File: src/rtl/icache_pkg.sv
// Shared types and address-field width helpers for the RV32I instruction cache.
package icache_pkg;

  typedef enum logic [1:0] {IC_IDLE, IC_FILL, IC_FLUSHED} ic_state_t;

  function automatic int ic_off_w(input int words);
    return $clog2(words);
  endfunction

  function automatic int ic_idx_w(input int lines);
    return $clog2(lines);
  endfunction

  function automatic int ic_tag_w(input int dw, input int lines, input int words);
    return dw - $clog2(lines) - $clog2(words) - 2;
  endfunction

endpackage

File: src/rtl/ic_line_store.sv
// Data, tag and valid arrays of the instruction cache: one write port, one read port, clear-all.
module ic_line_store
  import icache_pkg::*;
#(
  parameter int dataW = 32,
  parameter int LINES = 8,
  parameter int WORDS = 4,
  localparam int W = ic_off_w(WORDS),
  localparam int L = ic_idx_w(LINES),
  localparam int T = ic_tag_w(dataW, LINES, WORDS)
) (
  input  logic             clock,
  input  logic             reset,
  input  logic             clr_all,
  input  logic             inv_en,
  input  logic             wr_en,
  input  logic             set_valid,
  input  logic [L-1:0]     wr_idx,
  input  logic [W-1:0]     wr_word,
  input  logic [dataW-1:0] wr_data,
  input  logic [T-1:0]     wr_tag,
  input  logic [L-1:0]     rd_idx,
  input  logic [W-1:0]     rd_word,
  output logic             rd_valid,
  output logic [T-1:0]     rd_tag,
  output logic [dataW-1:0] rd_data
);

  logic [LINES-1:0] valid_q, valid_d;
  logic [T-1:0]     tag_q  [LINES];
  logic [T-1:0]     tag_d  [LINES];
  logic [dataW-1:0] data_q [LINES][WORDS];
  logic [dataW-1:0] data_d [LINES][WORDS];

  always_comb begin
    valid_d = valid_q;
    tag_d   = tag_q;
    data_d  = data_q;
    if (inv_en) valid_d[wr_idx] = 1'b0;
    if (wr_en) begin
      data_d[wr_idx][wr_word] = wr_data;
      if (set_valid) begin
        valid_d[wr_idx] = 1'b1;
        tag_d[wr_idx]   = wr_tag;
      end
    end
    // clear-all wins over a same-cycle line completion
    if (clr_all) valid_d = '0;
  end

  always_ff @(posedge clock) begin
    if (reset) valid_q <= '0;
    else       valid_q <= valid_d;
  end

  always_ff @(posedge clock) begin
    tag_q  <= tag_d;
    data_q <= data_d;
  end

  assign rd_valid = valid_q[rd_idx];
  assign rd_tag   = tag_q[rd_idx];
  assign rd_data  = data_q[rd_idx][rd_word];

endmodule

File: src/rtl/ins_cache_r32i.sv
// Direct-mapped read-only instruction cache for the RV32I fetch stage.
// Combinational lookup; misses stall the PC and refill one line over a req/ack word port.
module ins_cache_r32i
  import icache_pkg::*;
#(
  parameter int dataW = 32,
  parameter int LINES = 8,
  parameter int WORDS = 4
) (
  input  logic             clock,
  input  logic             reset,
  input  logic [dataW-1:0] ProgAddr,
  input  logic             Flush,
  output logic [dataW-1:0] Instruction,
  output logic             InsCacheStall,
  output logic             MemReq,
  output logic [dataW-1:0] MemAddr,
  input  logic             MemAck,
  input  logic [dataW-1:0] MemData
);

  localparam int W = ic_off_w(WORDS);
  localparam int L = ic_idx_w(LINES);
  localparam int T = ic_tag_w(dataW, LINES, WORDS);

  ic_state_t        state_q, state_d;
  logic [W-1:0]     cnt_q, cnt_d;
  logic [dataW-1:0] base_q, base_d;

  logic [W-1:0] a_word;
  logic [L-1:0] a_idx, f_idx, wr_idx;
  logic [T-1:0] a_tag, f_tag, rd_tag;
  logic         rd_valid, hit;
  logic [dataW-1:0] rd_data;
  logic         clr_all, inv_en, wr_en, set_valid;
  logic         unused_lo;

  assign a_word    = ProgAddr[W+1:2];
  assign a_idx     = ProgAddr[W+L+1:W+2];
  assign a_tag     = ProgAddr[dataW-1:W+L+2];
  assign f_idx     = base_q[W+L+1:W+2];
  assign f_tag     = base_q[dataW-1:W+L+2];
  assign unused_lo = ^ProgAddr[1:0];

  // a miss invalidates the requested line; fill beats target the latched line
  assign wr_idx = (state_q == IC_FILL) ? f_idx : a_idx;

  ic_line_store #(.dataW(dataW), .LINES(LINES), .WORDS(WORDS)) u_store (
    .clock    (clock),
    .reset    (reset),
    .clr_all  (clr_all),
    .inv_en   (inv_en),
    .wr_en    (wr_en),
    .set_valid(set_valid),
    .wr_idx   (wr_idx),
    .wr_word  (cnt_q),
    .wr_data  (MemData),
    .wr_tag   (f_tag),
    .rd_idx   (a_idx),
    .rd_word  (a_word),
    .rd_valid (rd_valid),
    .rd_tag   (rd_tag),
    .rd_data  (rd_data)
  );

  assign hit           = rd_valid && (rd_tag == a_tag) && (state_q == IC_IDLE);
  assign Instruction   = hit ? rd_data : '0;
  assign InsCacheStall = !hit || reset || Flush;
  assign MemReq        = (state_q == IC_FILL);
  assign MemAddr       = MemReq ? (base_q + dataW'({cnt_q, 2'b00})) : '0;

  always_comb begin
    state_d   = state_q;
    cnt_d     = cnt_q;
    base_d    = base_q;
    clr_all   = 1'b0;
    inv_en    = 1'b0;
    wr_en     = 1'b0;
    set_valid = 1'b0;
    unique case (state_q)
      IC_IDLE: begin
        if (!hit) begin
          base_d  = {ProgAddr[dataW-1:W+2], {(W+2){1'b0}}};
          inv_en  = 1'b1;
          cnt_d   = '0;
          state_d = IC_FILL;
        end
      end
      IC_FILL: begin
        if (MemAck) begin
          wr_en = 1'b1;
          if (cnt_q == W'(WORDS-1)) begin
            set_valid = 1'b1;
            cnt_d     = '0;
            state_d   = IC_IDLE;
          end else begin
            cnt_d = cnt_q + 1'b1;
          end
        end
      end
      IC_FLUSHED: state_d = IC_IDLE;
      default:    state_d = IC_IDLE;
    endcase
    if (Flush) begin
      clr_all   = 1'b1;
      inv_en    = 1'b0;
      wr_en     = 1'b0;
      set_valid = 1'b0;
      cnt_d     = '0;
      state_d   = IC_FLUSHED;
    end
  end

  always_ff @(posedge clock) begin
    if (reset) begin
      state_q <= IC_IDLE;
      cnt_q   <= '0;
      base_q  <= '0;
    end else begin
      state_q <= state_d;
      cnt_q   <= cnt_d;
      base_q  <= base_d;
    end
  end

endmodule

File: config.mk
export PLATFORM = asap7
export DESIGN_NAME = ins_cache_r32i
export DESIGN_NICKNAME = d
export VERILOG_FILES = /design/src/rtl/icache_pkg.sv /design/src/rtl/ic_line_store.sv /design/src/rtl/ins_cache_r32i.sv
export SDC_FILE = /design/constraint.sdc
export NUM_CORES = 1
export LEC_CHECK = 0
export BUFFER_PORTS_ARGS = -buffer_cell BUFx2_ASAP7_75t_R
export CORE_AREA = 1 1 54.7 54.9
export CORNER = TC
export CTS_BUF_LIST = BUFx4_ASAP7_75t_R
export DETAILED_ROUTE_END_ITERATION = 7
export DIE_AREA = 0 0 55.7 55.9
export PLACE_DENSITY = 0.55
export SLEW_MARGIN = 40
export SYNTH_ARGS = -nofsm -noshare
export SYNTH_HDL_FRONTEND = slang
export SYNTH_SLANG_ARGS = --single-unit
File: constraint.sdc
# times in ps, capacitances in fF
create_clock -name clock -period 420 [get_ports clock]
set_clock_uncertainty 15 [all_clocks]
set_input_delay 42 -clock clock [delete_from_list [all_inputs] [get_ports clock]]
set_output_delay 42 -clock clock [all_outputs]
set_load 10 [all_outputs]
**Word-level counts from Yosys, hierarchy flattened**

Cells that the tools add are included.

- Add/sub/neg operators: 2
- Equality and inequality tests: 9
- Magnitude comparators: 9
- Reduce and logical (&&, ||, !) cells: 17
- Multiplexer cells: 47
- Bitwise logic cells: 8

Operator list:

| cell | number |
|---|---|
| bitwise mux 1024 bit | 1 |
| binary-select mux 128 bit (select 3 bit) | 1 |
| demux 128 bit (select 3 bit) | 1 |
| 2-to-1 mux 128 bit | 3 |
| bitwise mux 200 bit | 1 |
| 2-to-1 mux 32 bit | 5 |
| binary-select mux 25 bit (select 3 bit) | 1 |
| demux 25 bit (select 3 bit) | 1 |
| 2-to-1 mux 25 bit | 3 |
| binary-select mux 32 bit (select 2 bit) | 1 |
| demux 32 bit (select 2 bit) | 1 |
| adder 32 x 4 -> 32 bit | 1 |
| == test 25 bit | 1 |
| 2-to-1 mux 8 bit | 3 |
| 2-to-1 mux 2 bit | 7 |
| 2-to-1 mux 1 bit | 13 |
| AND reduction 3 bit | 3 |
| AND 8 bit | 1 |
| >= comparator 4 bit (second input constant) | 2 |
| less-than comparator 3 x 4 -> 1 bit (second input constant) | 2 |
| inverter 3 -> 4 bit | 2 |
| inverter 8 bit | 1 |
| bitwise OR 8 bit | 1 |
| case mux 2 bit (2 select lines) | 2 |
| 23 further kinds | 34 |

- Word-level logic and storage cells: 137
- Register bits after elaboration: 1264
- Input port bits: 68

**Depth between registers and ports, before layout**

- Word-level depth: 14
- Depth in mapped cells: 14
- Depth with buffers taken out: 9

**Cells and area by module**

Synthesis repeated with hierarchy kept, for this count alone.

- Cells, all modules: 6821
- Area total of the unflattened synthesis: 845.669 sq um

Modules (own cells, without submodules):

| module | seq. area each (sq um) | cells an instance | area each (sq um) | instances |
|---|---|---|---|---|
| ic_line_store | 359.251 | 6540 | 814.162 | 1 |
| ins_cache_r32i | 9.331 | 281 | 31.507 | 1 |

**Worst setup path after synthesis**

Ideal clock, no wire load.

- Kind: input port to output port
- From: in ProgAddr[5]
- To: out Instruction[22]
- Path slack: -101.1 ps
- Cell stages on the path: 13
- Required time: 363.0 ps
- Data arrival time: 464.1 ps
- Path buffers: 5
- Cells stage by stage: BUFx6f BUFx6f BUFx3 BUFx3 NAND2x1 OA211x2 OR4x1 XOR2x2 OR5x1 NOR2x1 AND5x1 BUFx3 AND3x1

- Longest elaborated chain between the ends: 8
- Elaborated cells on any way between the ends: 16
- Those cells by class: 1 x eq/ne; 12 x mux; 1 x bitwise; 2 x reduce/logical

Ends and longest elaborated chain:

| what | line | source |
|---|---|---|
| start: declaration | ins_cache_r32i.sv:12 | `input logic [dataW-1:0] ProgAddr,` |
| inverter 3 -> 4 bit (implied by the code) | ic_line_store.sv:62, ic_line_store.sv:63 |  |
| binary-select mux 25 bit (select 3 bit) / binary-select mux 128 bit (select 3 bit) (equally long branches) | ic_line_store.sv:62, ic_line_store.sv:63 |  |
| 2-to-1 mux 25 bit (implied by the code) / 2-to-1 mux 128 bit (equally long branches) (2 in a row) | ic_line_store.sv:62, ic_line_store.sv:63 |  |
| == test 25 bit / binary-select mux 32 bit (select 2 bit) (equally long branches) | ins_cache_r32i.sv:66, ic_line_store.sv:63 |  |
| logical AND 1 bit / 2-to-1 mux 32 bit (equally long branches) (2 in a row) | ins_cache_r32i.sv:66, ic_line_store.sv:63 |  |
| 2-to-1 mux 32 bit (*) | ins_cache_r32i.sv:67 | `assign Instruction = hit ? rd_data : '0;` |
| end: declaration | ins_cache_r32i.sv:14 | `output logic [dataW-1:0] Instruction,` |

Mark *: on every way between the ends. The rest lies on a longest branch, timed or not. The select of a mux whose other input is x is not followed.

**Worst setup path after layout**

- From: reg u_store.tag_q[137] (netlist bit)
- To: out Instruction[29]

- Longest elaborated chain between the ends: 7

Ends and longest elaborated chain:

| what | line | source |
|---|---|---|
| start: declaration | ic_line_store.sv:30 | `logic [T-1:0] tag_q [LINES];` |
| start signal: assignment | ic_line_store.sv:57 | `tag_q <= tag_d;` |
| binary-select mux 25 bit (select 3 bit) | ic_line_store.sv:62 | `assign rd_tag = tag_q[rd_idx];` |
| 2-to-1 mux 25 bit (implied by the code) (2 in a row) | ic_line_store.sv:62 |  |
| == test 25 bit | ins_cache_r32i.sv:66 | `assign hit = rd_valid && (rd_tag == a_tag) && (state_q == IC_IDLE);` |
| logical AND 1 bit (2 in a row) | ins_cache_r32i.sv:66 |  |
| 2-to-1 mux 32 bit | ins_cache_r32i.sv:67 |  |

No other way between the ends. The select of a mux whose other input is x is not followed.

==> impl_results.html <==
<table>
<tr><th>Metric</th><th>Value</th></tr>
<tr><th colspan="2">Worst setup path</th></tr>
<tr><td>CP Data Required Time</td><td>between 300 and 400 ps</td></tr>
<tr><td>CP Max Fanout</td><td>8</td></tr>
<tr><td>Crit. End Element</td><td>output port</td></tr>
<tr><td>Number of buffer and inverter instances along the worst setup path</td><td>3</td></tr>
<tr><td>Maximum cell stage delay along the critical path</td><td>between 50 and 60 ps</td></tr>
<tr><td>Worst path slowest cell</td><td>DFFHQNx1_ASAP7_75t_R</td></tr>
<tr><td>Worst endpoint data arrival time</td><td>about 570 ps</td></tr>
<tr><td>Dominant cell type by count on the critical path</td><td>BUFx12f_ASAP7_75t_R</td></tr>
<tr><td>Setup Crit Path Kind</td><td>flip-flop to output port</td></tr>
<tr><td>Family of cells with the greatest summed delay on the critical path</td><td>simple AND/OR/NAND/NOR gates</td></tr>
<tr><td>Cells along the critical path</td><td>NAND2x1, OA211x2, AO21x1, AO221x1, XOR2x2, OR5x1, NOR2x1, AND5x2, BUFx12f, BUFx12f, AND3x4, BUFx12f</td></tr>
<tr><td>Nature of the critical path startpoint</td><td>flip-flop</td></tr>
<tr><th colspan="2">Synthesis</th></tr>
<tr><td>Number of synthesized register bits</td><td>approximately 1300</td></tr>
<tr><td>Post-synth cell types</td><td>33</td></tr>
<tr><td>Count of synthesis-stage warnings from yosys</td><td>1</td></tr>
<tr><td>Adder-cell area share of the yosys netlist</td><td>0</td></tr>
<tr><td>Most used DFF post-synth</td><td>DFFHQNx1_ASAP7_75t_R</td></tr>
<tr><td>Parity-gate share of the synthesized area counting xor and xnor cells</td><td>0.002240</td></tr>
<tr><td>Netlist Area Pre-Place</td><td>859.3 um2</td></tr>
<tr><td>Synth top cells by count</td><td>AO21x1_ASAP7_75t_R, DFFHQNx1_ASAP7_75t_R, NOR2x1_ASAP7_75t_R</td></tr>
<tr><td>Most instantiated library cell after synthesis</td><td>AO21x1_ASAP7_75t_R</td></tr>
<tr><td>Top cell type's share of synthesized area</td><td>0.4289</td></tr>
<tr><td>Post-synthesis share of cell area spent on and, or, nand and nor gates</td><td>0.2318</td></tr>
<tr><td>Share of synthesized area occupied by flip-flops and latches</td><td>0.4289</td></tr>
<tr><td>Largest family of logic cells by synthesized area</td><td>compound AO/OA/AOI/OAI gates</td></tr>
<tr><td>Fraction of registers with async set/reset</td><td>0</td></tr>
<tr><td>Synthesized-area fraction occupied by ao, oa, aoi and oai cells</td><td>0.2510</td></tr>
<tr><td>Synth area leader</td><td>DFFHQNx1_ASAP7_75t_R</td></tr>
<tr><td>Largest cells by area after synthesis</td><td>DFFHQNx1_ASAP7_75t_R, AO21x1_ASAP7_75t_R, NOR2x1_ASAP7_75t_R</td></tr>
<tr><td>Syn avg cell area</td><td>around 0.12 um2</td></tr>
<tr><td>Instance count of the mapped netlist</td><td>around 7000</td></tr>
<tr><th colspan="2">Routing</th></tr>
<tr><td>Router iterations before antenna repair</td><td>5</td></tr>
<tr><td>Average via count per standard cell</td><td>7.848</td></tr>
<tr><td>Via count of the routed design</td><td>~64000</td></tr>
<tr><td>Number of design rule violations left after detail routing</td><td>0</td></tr>
<tr><td>Drt wl/cell</td><td>2.970 um</td></tr>
<tr><td>DRT iter0 DRCs</td><td>1428</td></tr>
<tr><td>Wire length reported by the detailed router</td><td>between 20000 and 25000 um</td></tr>
<tr><td>DRT antenna net count</td><td>0</td></tr>
<tr><th colspan="2">STA</th></tr>
<tr><td>Peak clock frequency supported by timing</td><td>between 1.5 and 2 GHz</td></tr>
<tr><td>Final count of hold timing violations</td><td>0</td></tr>
<tr><td>RSZ-0062 raised after global routing</td><td>yes</td></tr>
<tr><td>Final setup margin</td><td>-202.9 ps</td></tr>
<tr><td>Worst hold slack</td><td>13.65 ps</td></tr>
<tr><td>Final setup viols</td><td>91</td></tr>
<tr><td>Clock period minus worst slack</td><td>slightly above 600 ps</td></tr>
<tr><td>Slew Limit Headroom</td><td>0.2969</td></tr>
<tr><td>Max-slew violation count</td><td>0</td></tr>
<tr><td>Post-route fraction of the period consumed by the critical path</td><td>1.483</td></tr>
<tr><td>Worst Tran Pin Value</td><td>around 220 ps</td></tr>
<tr><th colspan="2">Worst hold path</th></tr>
<tr><td>Type of the most critical hold path</td><td>input port to flip-flop</td></tr>
<tr><th colspan="2">Place</th></tr>
<tr><td>DP HPWL</td><td>around 15000 um</td></tr>
<tr><td>Number of buffers added on ports</td><td>approximately 130</td></tr>
<tr><td>GP Congestion</td><td>between 0.5 and 0.6</td></tr>
<tr><td>Placed Instance Area</td><td>~900 um2</td></tr>
<tr><th colspan="2">Power and ir drop</th></tr>
<tr><td>IR Drop Worst-Case VDD</td><td>2862 uV</td></tr>
<tr><td>Int Power</td><td>approximately 5.8 mW</td></tr>
<tr><td>Switching share of power</td><td>0.2522</td></tr>
<tr><td>Relative contribution of sequential cells to total power</td><td>0.508</td></tr>
<tr><td>Switching power</td><td>a little under 2 mW</td></tr>
<tr><td>Clock network fraction of design power</td><td>0.366</td></tr>
<tr><td>Power density normalized to cell area</td><td>7937 nW/um2</td></tr>
<tr><td>Lkg Pwr</td><td>975.6 nW</td></tr>
<tr><td>Comb power frac</td><td>0.126</td></tr>
<tr><th colspan="2">Die</th></tr>
<tr><td>Core outline area</td><td>just under 3000 um2</td></tr>
<tr><td>Number of ports placed on the die boundary</td><td>around 130</td></tr>
<tr><td>Chip width</td><td>55.70 um</td></tr>
<tr><td>Initial core utilization</td><td>0.2982</td></tr>
<tr><td>Chip Height</td><td>around 56 um</td></tr>
<tr><td>Die footprint</td><td>between 3000 and 4000 um2</td></tr>
<tr><td>Cell Rows</td><td>just under 200</td></tr>
<tr><th colspan="2">Clock network</th></tr>
<tr><td>Clock insertion delay at the later pin of the skew report</td><td>roughly 150 ps</td></tr>
<tr><td>Clock transition time at the flip-flop clock pins of the worst setup and hold paths</td><td>~18 ps</td></tr>
<tr><td>CTS Root Buffer Type</td><td>BUFx4_ASAP7_75t_R</td></tr>
<tr><td>CTS max path bufs</td><td>4</td></tr>
<tr><td>Maximum level of the CTS H-tree</td><td>4</td></tr>
<tr><td>Number of buffers created by CTS</td><td>between 200 and 250</td></tr>
<tr><td>CTS tree</td><td>built</td></tr>
<tr><td>Clock net sink count</td><td>approximately 1300</td></tr>
<tr><th colspan="2">Global routing</th></tr>
<tr><td>Total GRT Usage</td><td>0.08987</td></tr>
<tr><td>Pin count of the biggest net entering global routing</td><td>slightly below 100</td></tr>
<tr><td>Wire length of the first global-routing pass</td><td>approximately 35000 um</td></tr>
<tr><td>Number of global-route vias before repair</td><td>55890</td></tr>
<tr><td>Total gr overflow</td><td>0</td></tr>
<tr><th colspan="2">Final layout</th></tr>
<tr><td>Fillers</td><td>13200</td></tr>
<tr><td>Nets@finish</td><td>approximately 7500</td></tr>
<tr><td>Fraction of final layout cells with drive strength greater than 1</td><td>0.3043</td></tr>
<tr><td>Final standard cell area without fillers</td><td>between 900 and 1000 um2</td></tr>
<tr><td>Diodes inserted</td><td>0</td></tr>
<tr><td>Layout-stage area growth over the synthesis result</td><td>12.78%</td></tr>
<tr><th colspan="2">Outcome</th></tr>
<tr><td>Result of the run</td><td>finished, violations left</td></tr>
<tr><td>Violated checks</td><td>negative setup slack</td></tr>
<tr><th colspan="2">Flow run</th></tr>
<tr><td>Number of max-cap violations</td><td>0</td></tr>
</table>
==> cell families (layout without fill, tap and decap cells) <==
| family | count (synthesis) | after routing |
|---|---|---|
| XOR/XNOR | 12 | 12 |
| buffers and inverters | 1230 | 1850 |
| other | 1 | 2 |
| AO/OA/AOI/OAI | 2202 | 2202 |
| flip-flops | 1264 | 1264 |
| AND/OR/NAND/NOR | 2268 | 2268 |
==> path summary, 6_finish.rpt <==
path	start	to	slack (ps)	depth (start not counted)
worst max register to register	u_store.tag_q[33]$_DFFE_PP_	base_q[15]$_SDFFE_PP0P_	-65	11
worst min-delay path	MemData[25]	u_store.data_q[25]$_DFFE_PP_	14	6
worst max-delay path	u_store.tag_q[137]$_DFFE_PP_	Instruction[29]	-203	12
worst min register to register	u_store.data_q[641]$_DFFE_PP_	u_store.data_q[641]$_DFFE_PP_	50	2
==> worst min-delay path: cells and delay by family <==
| family | cells | cell delay [ps] |
|---|---|---|
| compound gates | 1 | 37 |
| buf+inv | 5 | 114 |
==> layout by cell type, fill, tap and decap left out, types with 3 or more instances in the layout <==
cell type | synthesis | final
OAI21x1_ASAP7_75t_R | 74 | 74
AO21x1_ASAP7_75t_R | 1301 | 1300
AO221x1_ASAP7_75t_R | 3 | 3
AND2x2_ASAP7_75t_R | 133 | 132
AND3x4_ASAP7_75t_R | 0 | 45
AOI211x1_ASAP7_75t_R | 3 | 3
BUFx10_ASAP7_75t_R | 0 | 14
NOR3x1_ASAP7_75t_R | 5 | 5
OR3x1_ASAP7_75t_R | 268 | 268
INVx2_ASAP7_75t_R | 0 | 35
AND3x1_ASAP7_75t_R | 297 | 245
OR5x1_ASAP7_75t_R | 4 | 3
OA21x2_ASAP7_75t_R | 253 | 253
INVx3_ASAP7_75t_R | 0 | 4
DFFHQNx1_ASAP7_75t_R | 1264 | 1263
OR4x1_ASAP7_75t_R | 8 | 8
BUFx3_ASAP7_75t_R | 12 | 251
BUFx2_ASAP7_75t_R | 650 | 407
BUFx12f_ASAP7_75t_R | 0 | 47
BUFx6f_ASAP7_75t_R | 4 | 164
INVx4_ASAP7_75t_R | 0 | 3
AND3x2_ASAP7_75t_R | 0 | 7
NOR2x2_ASAP7_75t_R | 0 | 3
NOR2x1_ASAP7_75t_R | 932 | 929
BUFx4_ASAP7_75t_R | 0 | 346
XOR2x2_ASAP7_75t_R | 8 | 8
OA211x2_ASAP7_75t_R | 549 | 549
INVx1_ASAP7_75t_R | 562 | 555
NAND2x2_ASAP7_75t_R | 0 | 5
BUFx4f_ASAP7_75t_R | 2 | 5
AOI21x1_ASAP7_75t_R | 12 | 12
XNOR2x2_ASAP7_75t_R | 4 | 4
BUFx24_ASAP7_75t_R | 0 | 12
NAND2x1_ASAP7_75t_R | 615 | 610
==> flip-flops by register name, summed over array words and instances (netlist names) <==
name,cells
base_q,28
cnt_q,2
u_store.valid_q,8
u_store.tag_q,200
state_q,2
u_store.data_q,1024
==> through the flow <==
step	util	power, mW	setup WS, ps	cells	TNS (ps)
finish	0.3364	7.692	-202.9	8197	-8729
global route	0.3364	7.901	-238.1	8197	-10531
CTS	0.3327	7.685	-226.9	8175	-9131
detailed placement	0.3084	4.910	-133.4	7437	-10771
global placement	0.3079	4.902	-130.3	7432	-11622
floorplan	-	4.762	-35.29	6978	-1926
==> timing repair <==
item / in CTS / in global routing
cloned: 7 / 6
pin swaps: 25 / 12
setup buffers: 8 / 12
resized for setup: 144 / 162
setup endpoints to repair: 662 / 431
endpoints found under the hold margin: 1066 / 1
hold buffers: 342 / 1
==> power groups by stage <==
stage | registers [mW] | clock network (mW) | logic, mW
3_5_place_dp | 4.03 | 0 | 0.876
6_report | 3.91 | 2.81 | 0.970
5_1_grt | 3.91 | 2.98 | 1.01
3_3_place_gp | 4.03 | 0 | 0.869
4_1_cts | 3.91 | 2.84 | 0.941
2_1_floorplan | 4.02 | 0 | 0.738
==> layout make-up <==
cell class / instances / area, um2 / area share
multi-input cells: 4482 / 422.9 / 0.4364
flip-flops and latches: 1264 / 368.6 / 0.3803
repair buffers: 906 / 97.77 / 0.1009
clock buffers: 345 / 35.21 / 0.03633
inverters: 562 / 24.79 / 0.02558
well taps: 599 / 17.47 / 0.01802
clock inverters: 37 / 2.289 / 0.002362
tie cells: 2 / 0.08748 / 0.00009027
==> per-layer routing <==
layer | vias to the layer above | track usage | wire length [um]
M6 | 2 | 0 | 4
M2 | 36000 | 0.2293 | 10230
M4 | 438 | 0.02432 | 2528
M3 | 3715 | 0.1723 | 11080
M5 | 6 | 0.01312 | 496
M1 | 24170 | - | -
M7 | - | 0 | 0
No activity file was read; power rests on OpenSTA's default activity.
